### config.mk
export PLATFORM = asap7
export DESIGN_NAME = serial_subtractor_flat
export DESIGN_NICKNAME = d
export VERILOG_FILES = /design/src/rtl/serial_subtractor_pkg.sv /design/src/rtl/serial_subtractor_if.sv /design/src/rtl/full_subtractor.sv /design/src/rtl/serial_subtractor.sv /design/src/flat_wrapper.sv
export SDC_FILE = /design/constraint.sdc
export NUM_CORES = 1
export LEC_CHECK = 0
export BUFFER_PORTS_ARGS = -buffer_cell BUFx2_ASAP7_75t_R
export CORE_MARGIN = 1
export CORE_UTILIZATION = 45
export CORNER = TC
export DETAILED_ROUTE_END_ITERATION = 6
export PLACE_DENSITY = 0.69
export SYNTH_ARGS = -nofsm -noshare
export SYNTH_HDL_FRONTEND = slang
export SYNTH_SLANG_ARGS = --single-unit
### constraint.sdc
# times in ps, capacitances in fF
create_clock -name clk -period 240 [get_ports clk]
set_clock_uncertainty 15 [all_clocks]
set_input_delay 0 -clock clk [delete_from_list [all_inputs] [get_ports clk]]
set_output_delay 0 -clock clk [all_outputs]
set_load 5 [all_outputs]
### src/rtl/serial_subtractor_pkg.sv
// Shared definitions for the serial arithmetic blocks: FSM state encoding
// and the bit-counter width helper.
package serial_subtractor_pkg;

  typedef enum logic [1:0] {
    ST_IDLE = 2'd0,
    ST_RUN  = 2'd1,
    ST_DONE = 2'd2
  } state_e;

  // Counter must index bits 0..width-1.
  function automatic int cnt_width(input int width);
    return (width < 2) ? 1 : $clog2(width);
  endfunction

endpackage

### src/rtl/serial_subtractor_if.sv
// Operand/result bundle for the serial subtractor with a start/ready request
// and a one-cycle done pulse.
interface serial_subtractor_if #(
  parameter int WIDTH = 8
);
  logic             start;
  logic [WIDTH-1:0] A;
  logic [WIDTH-1:0] B;
  logic             Bin;
  logic             ready;
  logic             done;
  logic [WIDTH-1:0] Diff;
  logic             Bout;
  logic             Ovf;

  modport master (
    output start, A, B, Bin,
    input  ready, done, Diff, Bout, Ovf
  );

  modport slave (
    input  start, A, B, Bin,
    output ready, done, Diff, Bout, Ovf
  );
endinterface

### src/rtl/full_subtractor.sv
// One-bit full subtractor cell: Diff = A - B - Bin, Bout set when the bit
// needs to borrow.
module full_subtractor (
  input  logic A,
  input  logic B,
  input  logic Bin,
  output logic Diff,
  output logic Bout
);

  assign Diff = A ^ B ^ Bin;
  assign Bout = (~A & B) | (~(A ^ B) & Bin);

endmodule

### src/rtl/serial_subtractor.sv
// Bit-serial A - B - Bin, LSB first, one bit per clock through a single
// full-subtractor cell with the borrow carried in a register.
module serial_subtractor
  import serial_subtractor_pkg::*;
#(
  parameter int WIDTH = 8
) (
  input  logic                 clk,
  input  logic                 rst,
  serial_subtractor_if.slave   bus
);

  localparam int             CW       = cnt_width(WIDTH);
  localparam logic [CW-1:0]  CNT_LAST = CW'(WIDTH - 1);

  state_e           state_q, state_d;
  logic [WIDTH-1:0] a_sh_q, a_sh_d;
  logic [WIDTH-1:0] b_sh_q, b_sh_d;
  logic [WIDTH-1:0] res_q, res_d;
  logic [WIDTH-1:0] diff_q, diff_d;
  logic [CW-1:0]    cnt_q, cnt_d;
  logic             brw_q, brw_d;
  logic             a_msb_q, a_msb_d;
  logic             b_msb_q, b_msb_d;
  logic             bout_q, bout_d;
  logic             ovf_q, ovf_d;
  logic             cell_diff, cell_bout;

  full_subtractor u_cell (
    .A    (a_sh_q[0]),
    .B    (b_sh_q[0]),
    .Bin  (brw_q),
    .Diff (cell_diff),
    .Bout (cell_bout)
  );

  always_ff @(posedge clk) begin
    if (rst) begin
      state_q <= ST_IDLE;
      a_sh_q  <= '0;
      b_sh_q  <= '0;
      res_q   <= '0;
      diff_q  <= '0;
      cnt_q   <= '0;
      brw_q   <= 1'b0;
      a_msb_q <= 1'b0;
      b_msb_q <= 1'b0;
      bout_q  <= 1'b0;
      ovf_q   <= 1'b0;
    end else begin
      state_q <= state_d;
      a_sh_q  <= a_sh_d;
      b_sh_q  <= b_sh_d;
      res_q   <= res_d;
      diff_q  <= diff_d;
      cnt_q   <= cnt_d;
      brw_q   <= brw_d;
      a_msb_q <= a_msb_d;
      b_msb_q <= b_msb_d;
      bout_q  <= bout_d;
      ovf_q   <= ovf_d;
    end
  end

  always_comb begin
    state_d = state_q;
    a_sh_d  = a_sh_q;
    b_sh_d  = b_sh_q;
    res_d   = res_q;
    diff_d  = diff_q;
    cnt_d   = cnt_q;
    brw_d   = brw_q;
    a_msb_d = a_msb_q;
    b_msb_d = b_msb_q;
    bout_d  = bout_q;
    ovf_d   = ovf_q;
    case (state_q)
      ST_IDLE: begin
        if (bus.start) begin
          a_sh_d  = bus.A;
          b_sh_d  = bus.B;
          brw_d   = bus.Bin;
          a_msb_d = bus.A[WIDTH-1];
          b_msb_d = bus.B[WIDTH-1];
          cnt_d   = '0;
          state_d = ST_RUN;
        end
      end
      ST_RUN: begin
        res_d  = {cell_diff, res_q[WIDTH-1:1]};
        a_sh_d = a_sh_q >> 1;
        b_sh_d = b_sh_q >> 1;
        brw_d  = cell_bout;
        cnt_d  = cnt_q + CW'(1);
        if (cnt_q == CNT_LAST) begin
          // The bit processed now is the result MSB, so overflow is decided here.
          diff_d  = {cell_diff, res_q[WIDTH-1:1]};
          bout_d  = cell_bout;
          ovf_d   = (a_msb_q != b_msb_q) & (cell_diff != a_msb_q);
          state_d = ST_DONE;
        end
      end
      ST_DONE: state_d = ST_IDLE;
      default: state_d = ST_IDLE;
    endcase
  end

  assign bus.ready = (state_q == ST_IDLE);
  assign bus.done  = (state_q == ST_DONE);
  assign bus.Diff  = diff_q;
  assign bus.Bout  = bout_q;
  assign bus.Ovf   = ovf_q;

endmodule

### src/flat_wrapper.sv
// flat-port wrapper written by rule: the top's interface ports become plain ports
module serial_subtractor_flat import serial_subtractor_pkg::*;
#(
  parameter int WIDTH = 8
)
  (clk, rst, bus_start, bus_A, bus_B, bus_Bin, bus_ready, bus_done, bus_Diff, bus_Bout, bus_Ovf);
  serial_subtractor_if #(.WIDTH(WIDTH)) bus_i ();
  input  logic clk;
  input  logic rst;
  input wire logic [$bits(bus_i.start)-1:0] bus_start;
  input wire logic [$bits(bus_i.A)-1:0] bus_A;
  input wire logic [$bits(bus_i.B)-1:0] bus_B;
  input wire logic [$bits(bus_i.Bin)-1:0] bus_Bin;
  output wire logic [$bits(bus_i.ready)-1:0] bus_ready;
  output wire logic [$bits(bus_i.done)-1:0] bus_done;
  output wire logic [$bits(bus_i.Diff)-1:0] bus_Diff;
  output wire logic [$bits(bus_i.Bout)-1:0] bus_Bout;
  output wire logic [$bits(bus_i.Ovf)-1:0] bus_Ovf;
  assign bus_i.start = bus_start;
  assign bus_i.A = bus_A;
  assign bus_i.B = bus_B;
  assign bus_i.Bin = bus_Bin;
  assign bus_ready = bus_i.ready;
  assign bus_done = bus_i.done;
  assign bus_Diff = bus_i.Diff;
  assign bus_Bout = bus_i.Bout;
  assign bus_Ovf = bus_i.Ovf;
  serial_subtractor #(.WIDTH(WIDTH)) u_core (.clk(clk), .rst(rst), .bus(bus_i));
endmodule
# Yosys cells after proc, flatten, opt, wreduce, memory -nomap -nowiden
# Cells that the tools add are included.
[classes]
n_addsub = 1
eq_ne = 7
muxes = 11
n_bitwise = 8
reduce_logical = 6
[ops]
columns = ["cell", "n"]
rows = [
  ["$pmux 8 s2", 2],
  ["$mux 8", 2],
  ["$reduce_and 2->1", 4],
  ["$pmux 3 s2", 1],
  ["$mux 2", 2],
  ["$pmux 2 s2", 1],
  ["$add 3x1->3 const B", 1],
  ["$and 1x1->1", 3],
  ["$eq 3x3->1 const B", 1],
  ["$mux 3", 1],
  ["$eq 2x1->1 const B", 1],
  ["$eq 2x2->1 const B", 1],
  ["$logic_not 2->1", 1],
  ["$ne 1x1->1", 2],
  ["$ne 2x1->1 const B", 1],
  ["$ne 2x2->1 const B", 1],
  ["$not 1->1", 2],
  ["$pmux 1 s2", 1],
  ["$reduce_bool 2->1", 1],
  ["$xor 1x1->1", 2],
  ["$mux 1", 1],
  ["$or 1x1->1", 1],
]
[word_totals]
ff_bits = 42
input_bits = 20
output_inout_bits = 12
wordCells = 44

# Logic depth before layout (Yosys ltp)
# Gate-level depths: netlist of the first run.
[depth]
depth_word = 5
ltp_mapped = 7
mapped_depth_nobuf = 5

# Cells and area by module
# A second synthesis of the first run with hierarchy kept.
[hier_totals]
cells_unflattened = 195
area_unflattened_um2 = 27.279
[by_module_without_submodules]
columns = ["mod", "n_inst", "cells_each", "area_per_inst_um2", "seq_area_each_um2"]
rows = [
  ["serial_subtractor", 1, 192, 26.929, 11.956],
  ["full_subtractor", 1, 3, 0.350, 0.000],
]

# Least setup slack after synthesis of the first run
# Ideal clock, no wire load.
[synth_timing]
path_type = "reg2reg"
startpoint = "register u_core.b_sh_q[0]"
endpoint = "register u_core.ovf_q, in the netlist u_core.bus.Ovf"
setup_time_ps = 21.5
arrival_ps = 216.5
required_time_ps = 203.5
slack_ps = -13.0
path_stages_with_launch = 6
n_path_buf = 0
synth_period_minus_slack_ps = 253.0
path_cell_list = "DFFHQNx1 -> INVx1 -> FAx1 -> OR3x1 -> OA21x2 -> OAI22x1"
[synth_between]
elab_chain_len = 4
[synth_rtl]
columns = ["item", "line_no", "source"]
rows = [
  ["from (decl)", "serial_subtractor.sv:18", "logic [WIDTH-1:0] b_sh_q, b_sh_d;"],
  ["from (signal assigned)", "serial_subtractor.sv:53", "b_sh_q <= b_sh_d;"],
  ["$xor 1x1->1 (2 in series)", "full_subtractor.sv:11", "assign Diff = A ^ B ^ Bin;"],
  ["net u_core.cell_diff", "serial_subtractor.sv:27", "logic cell_diff, cell_bout;"],
  ["$ne 1x1->1", "serial_subtractor.sv:99", "ovf_d = (a_msb_q != b_msb_q) & (cell_diff != a_msb_q);"],
  ["$and 1x1->1", "serial_subtractor.sv:99", ""],
  ["to (signal assigned)", "serial_subtractor.sv:61", "ovf_q <= ovf_d;"],
  ["to (decl)", "serial_subtractor.sv:26", "logic ovf_q, ovf_d;"],
]
# The timed path passes the listed nets, and every way through them passes these cells.
# A chain may end at the register's enable or synchronous reset.

# Worst setup path after layout of the first run
[layout_timing]
startpoint = "register u_core.brw_q"
endpoint = "register u_core.ovf_q, in the netlist u_core.bus.Ovf"
[layout_between]
elab_chain_len = 3
[layout_rtl]
columns = ["item", "line_no", "source"]
rows = [
  ["from (decl)", "serial_subtractor.sv:22", "logic brw_q, brw_d;"],
  ["from (signal assigned)", "serial_subtractor.sv:57", "brw_q <= brw_d;"],
  ["$xor 1x1->1", "full_subtractor.sv:11", ""],
  ["net u_core.cell_diff", "serial_subtractor.sv:27", ""],
  ["$ne 1x1->1", "serial_subtractor.sv:99", ""],
  ["$and 1x1->1", "serial_subtractor.sv:99", ""],
]
# The timed path passes the listed nets, and every way through them passes these cells.

==> impl_metrics.ini, run 1 <==
[worst_setup_path]
cp.arrival_ps = 261
cp-end-kind = flip-flop
criticalPathCategory = reg2reg
cp-start-kind = flip-flop
slowest_stage = DFFHQNx1
path_buf_inv = 3
crit_fanout = 3
regToRegSetupSlack_ps = 2
critPathMaxStageDelay_ps = 63
cp_data_required_time_ps = 263
crit_family = flip-flops
crit_chain = INVx2, FAx1, BUFx3, BUFx6f, NAND2x1, OA21x2, OAI22x1

[layout]
nFillCells = 309
drive_gt1_frac = 0.533
num_antenna_cells = 0
fin_util = 0.618
final_nets = 306
fin_cells = 341
area_delta_synth_final_pct = 32.0

[power]
combPwrFrac = 0.226
peakVddDrop_mv = 2.57
power.internal_uw = 299
p_leak_uw = 0.0297
power_switching_uw = 111
power_frac_seq = 0.543
power.share.clock = 0.231
p_per_area_mw_per_mm2 = 11300
design_power_total_uw = 409
p_sw_frac = 0.270

[synth]
yosysSeqAreaShare = 0.437
syn-instance-count = 186
ys_warn_count = 1
avgSynthCellArea_sq_um = 0.147
synthAdderAreaFrac = 0.00746
ys_dominant_reg_cell = DFFHQNx1
syn_area_sq_um = 27.4
synth_compound_area_frac = 0.323
synth.distinct_cells = 25
synthSimpleGateAreaFrac = 0.123
synth_comb_area_leader = compound AO/OA/AOI/OAI gates
syn_nets = 207
synth_xor_xnor_area_share = 0
synthArstFlopShare = 0
ys_ff_latch = 41

[timing]
maxSlewHeadroom = 0.791
fmax_ghz = 4.20
slew_viol_final = 0
finalHoldViolCount = 0
worst_pin_slew_ps = 66.8
fin_crit_sh = 0.992
fin_crit_ps = 238
setup_viol = 0
fin_hold_ws_ps = 2.34
setup_tns_ps = 0
rsz0062_at_grt = true

[clock_network]
root_buffer = BUFx2
clk_latency_ps = 53
clk_pin_slew_worst_paths_ps = 35
cts_tree = built
cts_max_level = 2
cts_buffers = 5
clockBufferDepth = 2
cts_num_sinks = 41

[die]
die-width_um = 9.80
die_y_um = 9.80
fp.dieArea_sq_um = 96.0
ios = 32
initial_utilization = 0.469
rows = 28
fp.coreArea_sq_um = 58.4

[placement]
portBuffers = 31
gp_congestion = 0.498
dp_hpwl_um = 313
dp.cells = 273

[route]
vias = 1937
drc_errors = 0
dr.first_iter.drc_count = 33
drt-pass1-iter-count = 3
wire_per_inst_um = 1.34
wl_um = 457
detail-route-antenna-nets = 0
vias_per_cell = 5.68

[global_routing]
grt_pass1_vias = 1951
grt_use_total = 0.0621
grt_pass1_wl_um = 791
grt_max_degree = 21
overflow = 0

[job]
maxCapViolCount = 0

[hold_path]
hold_class = in2reg

[status]
status = finished clean
-- worst register-to-register path: cells and delay by family, from the launching register on --
family,cells,stage delay [ps]
buffers and inverters,3,57
AOI/OAI and AO/OA,2,39
and+or+nand+nor,1,8
DFF,1,63
adders and majority gates,1,42
-- layout make-up --
class                   count  area (sq um)  area share
clock buffers               7         0.554      0.0153
well taps                  56          1.63      0.0452
inverters                  26          1.24      0.0343
multi-input cells         105          12.5       0.346
flip-flops and latches     41          12.0       0.332
repair buffers            106          8.21       0.227
-- final timing paths --
path,from,endpoint,cells past startpoint
hold / removal,rst,u_core.a_msb_q,5
setup / recovery,u_core.brw_q,u_core.bus.Ovf,7
setup reg to reg,u_core.brw_q,u_core.bus.Ovf,7
hold reg to reg,u_core.res_q[5],u_core.bus.Diff[4],1
-- per-stage QoR --
step,area (sq um),setup WS [ps]
final,36.1,1.97
after global routing,36.1,-7.51
after CTS,35.9,0.0524
after detailed placement,30.8,-24.3
after global placement,30.8,-18.2
after floorplan,27.4,-13.0
-- synth_stat cells (2+ instances only) --
library cell  count  area (sq um)
OR3x1             6         0.525
BUFx2             3         0.219
DFFHQNx1         41          12.0
AOI21x1           3         0.350
AOI211x1          2         0.350
OR2x2             2         0.175
NOR2x1            5         0.437
AO21x1            8         0.700
BUFx6f            7          1.02
OA211x2           8         0.933
INVx1            25          1.09
NAND2x1          18          1.57
OAI22x1          10          1.46
AND3x1            2         0.175
OA21x2           20          2.04
OAI21x1           3         0.350
AOI221x1         13          2.65
AND2x2            2         0.175
BUFx3             2         0.175
-- state kept, by name, indices dropped and copies added, names as in the netlist --
name	flops
u_core.state_q	2
u_core.cnt_q	3
u_core.bus.Diff	8
u_core.brw_q	1
u_core.a_msb_q	1
u_core.res_q	7
u_core.b_sh_q	8
u_core.bus.Bout	1
u_core.bus.Ovf	1
u_core.a_sh_q	8
u_core.b_msb_q	1
-- routing by layer --
layer  GRT usage  vias to the layer above  wire length (um)
M7             0                        -                 0
M6             0                        0                 0
M5        0.0262                        0                22
M4        0.0205                       24                27
M3         0.136                       66               233
M2         0.118                     1013               174
M1             -                      834                 -
-- cells in the final DEF (no fill, tap or decap), types with 3 or more instances in the layout --
cell      instances
INVx1            22
NAND2x1          17
OA211x2           8
OA21x2           20
AOI21x1           3
INVx2             3
OAI21x1           3
AO21x1            8
DFFHQNx1         40
NOR2x1            5
OR3x1             6
AOI221x1         13
BUFx6f            3
BUFx2            93
BUFx3            15
OAI22x1          10
-- repair_timing --
| action | in CTS | in global routing |
|---|---|---|
| setup buffers | 5 | 0 |
| endpoints found under the setup margin | 2 | 12 |
| hold endpoints to repair | 30 | 1 |
| cloned | 0 | 0 |
| hold buffers | 55 | 1 |
| pin swaps | 1 | 2 |
| resized for setup | 2 | 5 |
-- logic make-up after synthesis --
| group | count (synthesis) |
|---|---|
| buf+inv | 40 |
| fa+ha+maj | 1 |
| compound gates | 67 |
| flops | 41 |
| simple gates | 37 |
-- power groups by stage --
stage          logic [uW]  clock network, uW  registers, uW
2_1_floorplan        59.8                  0            230
3_3_place_gp         69.0                  0            231
3_5_place_dp         69.4                  0            231
4_1_cts              91.8               96.0            222
5_1_grt              96.8                101            223
6_report             92.6               94.3            222
(Power assumes the default switching activity.)
==> run 2: changes to the inputs <==
--- a/config.mk
+++ b/config.mk
@@ -5,6 +5,7 @@
 export SDC_FILE = /design/constraint.sdc
 export NUM_CORES = 1
 export LEC_CHECK = 0
+export ABC_AREA = 1
 export BUFFER_PORTS_ARGS = -buffer_cell BUFx2_ASAP7_75t_R
 export CORE_MARGIN = 1
 export CORE_UTILIZATION = 45
==> run 2 against run 1 <==
Compared with the run above: first-iteration DRC count up 3.0%; worst hold slack got worse by 1.2 ps; largest cell class unchanged; global-route usage grew 0.70 points; wire length up 14%; utilization grew 0.23 points.
==> impl_metrics.ini, run 2 <==
[worst_setup_path]
crit_chain = INVx1, FAx1, BUFx3, NAND3x1, NAND2x1, NAND2x1, AOI21x1
path_common_cell = NAND2x1
cp-start-kind = flip-flop
slowest_stage = DFFHQNx1
cp.arrival_ps = 258
critPathMaxStageDelay_ps = 60
crit_family = flip-flops
cp_data_required_time_ps = 263
crit_fanout = 2
cp-end-kind = flip-flop
path_buf_inv = 2
criticalPathCategory = reg2reg

[timing]
maxSlewHeadroom = 0.667
fmax_ghz = 4.25
fin_crit_ps = 235
fin_crit_sh = 0.980
rsz0062_at_grt = true
setup_tns_ps = 0
setup_viol = 0
finalHoldViolCount = 0
slew_viol_final = 0
fin_hold_ws_ps = 1.15
worst_pin_slew_ps = 107

[synth]
synthTopCellsByCount = AOI21x1, DFFHQNx1, INVx1, NOR2x1, AO21x1
post-synth-top-count-cell = AOI21x1
yosysSeqAreaShare = 0.412
synth_comb_area_leader = compound AO/OA/AOI/OAI gates
synth_top_cell_by_area = DFFHQNx1
synthAdderAreaFrac = 0.00703
syn_nets = 244
ys_ff_latch = 41
ys_warn_count = 1
synth_compound_area_frac = 0.342
syn-instance-count = 223
yosys-top-cells-area = DFFHQNx1, AOI21x1, NOR2x1, AO21x1, OA21x2
syn_area_sq_um = 29.0
avgSynthCellArea_sq_um = 0.130
synthSimpleGateAreaFrac = 0.148
ys_dominant_reg_cell = DFFHQNx1
synth_xor_xnor_area_share = 0
synthArstFlopShare = 0
synth.distinct_cells = 21
synth.top_cell.area_share = 0.412

[job]
maxCapViolCount = 0

[clock_network]
cts_max_level = 2
clockBufferDepth = 2
clk_latency_ps = 53
cts_tree = built
cts_buffers = 5
root_buffer = BUFx2
cts_num_sinks = 41
clk_pin_slew_worst_paths_ps = 35

[power]
power_frac_seq = 0.522
power.internal_uw = 306
p_per_area_mw_per_mm2 = 11000
power_switching_uw = 122
p_sw_frac = 0.285
combPwrFrac = 0.243
p_leak_uw = 0.0330
power.share.clock = 0.234
peakVddDrop_mv = 2.85

[global_routing]
m4_usage = 0.0233
grt_use_total = 0.0690
m3_usage = 0.144
grt_max_degree = 32
grt_pass1_wl_um = 892
grt-busiest-layer = M3
grt_pass1_vias = 2131
m2_usage = 0.140
overflow = 0

[die]
fp.coreArea_sq_um = 62.6
ios = 32
initial_utilization = 0.464
fp.dieArea_sq_um = 101
rows = 29
die_y_um = 10.0
die-width_um = 10.0

[route]
dr.first_iter.drc_count = 34
drt-pass1-iter-count = 4
vias = 2187
wl_um = 522
wire_per_inst_um = 1.34
detail-route-antenna-nets = 0
drc_errors = 0
vias_per_cell = 5.61

[placement]
gp_congestion = 0.505
portBuffers = 31
dp_hpwl_um = 327

[layout]
fin_util = 0.621
area_delta_synth_final_pct = 33.7
seq_area_sq_um = 12.0
num_antenna_cells = 0
final_cell_mix = BUFx2, AOI21x1, DFFHQNx1
nFillCells = 353
final_nets = 354
layout_commonest_cell = BUFx2
drive_gt1_frac = 0.449
multi_input_area_sq_um = 14.4

[status]
status = finished clean

[hold_path]
hold_class = in2reg
-- run 2: tightest hold or removal path, stage by stage --
cell and delay, ps:
BUFx2 13, BUFx2 17, BUFx3 39, AOI21x1 16
-- run 2: cell type report --
| class | count | share of cell area |
|---|---|---|
| Timing Repair Buffer | 117 | 0.228 |
| Clock buffer | 6 | 0.0146 |
| Multi-Input combinational cell | 139 | 0.372 |
| Inverter | 29 | 0.0342 |
| Sequential cell | 41 | 0.308 |
| Tap cell | 58 | 0.0435 |
-- run 2: path summary, 6_finish.rpt --
kind / cells after the start / start / endpoint / slack, ps
max: 7 / u_core.b_sh_q[0] / u_core.bus.Ovf / 5
min: 4 / rst / u_core.bus.Diff[4] / 1
max reg2reg: 7 / u_core.b_sh_q[0] / u_core.bus.Ovf / 5
min reg2reg: 1 / u_core.res_q[2] / u_core.res_q[1] / 38
-- run 2: layer usage --
layer	vias to the layer above	wire, um
M1	937	-
M2	1149	197
M3	75	265
M4	26	32
M5	0	26
M6	0	0
M7	-	0
-- run 2: timing repair --
action | in CTS | in global routing
hold buffers | 72 | 0
setup buffers | 1 | 1
setup endpoints to repair | 2 | 1
pin swaps | 1 | 4
cloned | 0 | 0
hold endpoints to repair | 35 | 0
gates resized for setup | 0 | 0
-- run 2: cell families (layout without fill, tap and decap cells) --
family          count (synthesis)  in the layout
buf+inv                        43            152
flops                          41             41
fa+ha+maj                       1              1
compound gates                 92             92
simple gates                   46             46
-- run 2: power groups by stage --
stage	combinational [uW]	clock [uW]	sequential (uW)
2_1_floorplan	67.1	0	232
3_3_place_gp	81.2	0	233
3_5_place_dp	81.7	0	233
4_1_cts	103	102	224
5_1_grt	110	107	225
6_report	104	100	224
-- run 2: metrics by stage --
step                worst slack (ps)  std cells  area [sq um]  total power (uW)
finish                          4.72        390          38.8               429
CTS                             1.67        389          38.8               429
floorplan                      -26.7        223          29.0               299
global route                   -6.88        390          38.8               441
global placement               -16.1        310          32.8               314
detailed placement             -21.9        310          32.8               315
==> run 3: changes to the inputs <==
==> constraint.sdc (replaced) <==
# times in ps, capacitances in fF
create_clock -name clk -period 240 [get_ports clk]
set_clock_uncertainty 15 [all_clocks]
set_input_delay 48 -clock clk [delete_from_list [all_inputs] [get_ports clk]]
set_output_delay 48 -clock clk [all_outputs]
set_load 5 [all_outputs]
==> run 3 against run 2 <==
Compared with the run above: critical endpoint is now bus_ready; via count shrank 11%; total power grew 0.93%; the flow now finishes with violations (negative setup slack); die area unchanged.
==> impl_metrics.ini, run 3 (synthesis gave the netlist of run 2 again) <==
[layout]
fin_area_sq_um = 35.4
layout_commonest_cell = BUFx2
num_antenna_cells = 0
area_delta_synth_final_pct = 21.8
drive_gt1_frac = 0.351
final_cell_mix = BUFx2, AOI21x1, DFFHQNx1
final_nets = 299
fin_cells = 337

[worst_setup_path]
regToRegSetupSlack_ps = 3
cp_data_required_time_ps = 177
crit_fanout = 3
cp-end-kind = primary output
cp.arrival_ps = 185
cp-start-kind = flip-flop
criticalPathCategory = reg2out

[clock_network]
root_buffer = BUFx2
clk_pin_slew_worst_paths_ps = 35
cts_tree = built
cts_max_level = 2
clockBufferDepth = 2
cts_buffers = 5
clk_latency_ps = 54
cts_num_sinks = 41

[placement]
dp_hpwl_um = 326
placed_area_sq_um = 32.9
gp_congestion = 0.504
dp.cells = 310
portBuffers = 31

[status]
status = finished, violations left
violations = negative setup slack

[die]
ios = 32
fp.dieArea_sq_um = 101
die-width_um = 10.0
initial_utilization = 0.464
fp.coreArea_sq_um = 62.6
rows = 29
die_y_um = 10.0

[route]
dr.first_iter.drc_count = 39
detail-route-antenna-nets = 0
vias = 1952
wl_m4_um = 31
wl_m3_um = 222
wire_per_inst_um = 1.35
vias_per_cell = 5.79
drt-pass1-iter-count = 4
drc_errors = 0
wl_um = 455
drt-m2-wl_um = 181

[power]
p_sw_frac = 0.280
power_frac_seq = 0.517
power.internal_uw = 311
peakVddDrop_mv = 3.21
design_power_total_uw = 433
power.share.clock = 0.273
combPwrFrac = 0.210
p_leak_uw = 0.0303
power_switching_uw = 121
p_per_area_mw_per_mm2 = 12200

[timing]
rsz0062_at_grt = true
finalHoldViolCount = 0
slew_viol_final = 0
setup_viol = 1
fin_ws_ps = -7.52
fin_crit_sh = 1.03
worst_pin_slew_ps = 93.2
setup_tns_ps = -7.52
fmax_ghz = 4.04
fin_crit_ps = 248
maxSlewHeadroom = 0.709

[global_routing]
grt_max_degree = 32
overflow = 0
grt_pass1_vias = 1967
grt_pass1_wl_um = 810
grt_use_total = 0.0617

[hold_path]
hold_class = in2reg

[job]
maxCapViolCount = 0
## run 3: worst paths after layout
| kind | startpoint | end | cells after the start |
|---|---|---|---|
| max | u_core.state_q[0] | bus_ready | 3 |
| min | bus_A[7] | u_core.a_sh_q[7] | 3 |
| min reg2reg | u_core.res_q[2] | u_core.res_q[1] | 1 |
| max reg2reg | u_core.b_sh_q[0] | u_core.bus.Ovf | 8 |
## run 3: layer usage
layer | share of wire | vias to the layer above | global-route usage
M4 | 0.068 | 27 | 0.0245
M1 | - | 829 | -
M6 | 0 | 0 | 0
M5 | 0.042 | 0 | 0.0234
M7 | 0 | - | 0
M3 | 0.49 | 68 | 0.121
M2 | 0.40 | 1028 | 0.133
## run 3: per-stage QoR
| step | utilization | worst slack [ps] | hold slack (ps) |
|---|---|---|---|
| after floorplan | - | -26.7 | 36.4 |
| after global placement | 0.526 | -18.5 | 37.9 |
| after detailed placement | 0.526 | -22.3 | 38.9 |
| after CTS | 0.563 | -10.0 | 0.885 |
| after global routing | 0.565 | -16.1 | 0.537 |
| final | 0.565 | -7.52 | 3.48 |
## run 3: final cells by class
cell class,instances,area (sq um)
fillers,365,27.2
multi-input cells,139,14.5
flip-flops and latches,41,12.0
repair buffers,62,5.07
well taps,58,1.69
inverters,29,1.34
clock buffers,8,0.802
## run 3: power by group through the flow
stage	clock, uW	combinational [uW]	sequential, uW
detailed placement	0	81.8	233
finish	118	90.8	224
CTS	121	90.2	224
global route	126	96.0	225
floorplan	0	67.1	232
global placement	0	81.4	233
## run 3: critical path, cell delays in order (launching register included)
cell and delay [ps]:
DFFHQNx1 63, BUFx3 27, AND2x4 21, BUFx6f 19
## run 3: timing repair
item,4_1_cts,5_1_grt
setup endpoints to repair,3,7
pin swaps,2,2
cloned,0,0
hold buffers,15,0
endpoints found under the hold margin,15,0
resized for setup,7,1
setup buffers,3,1
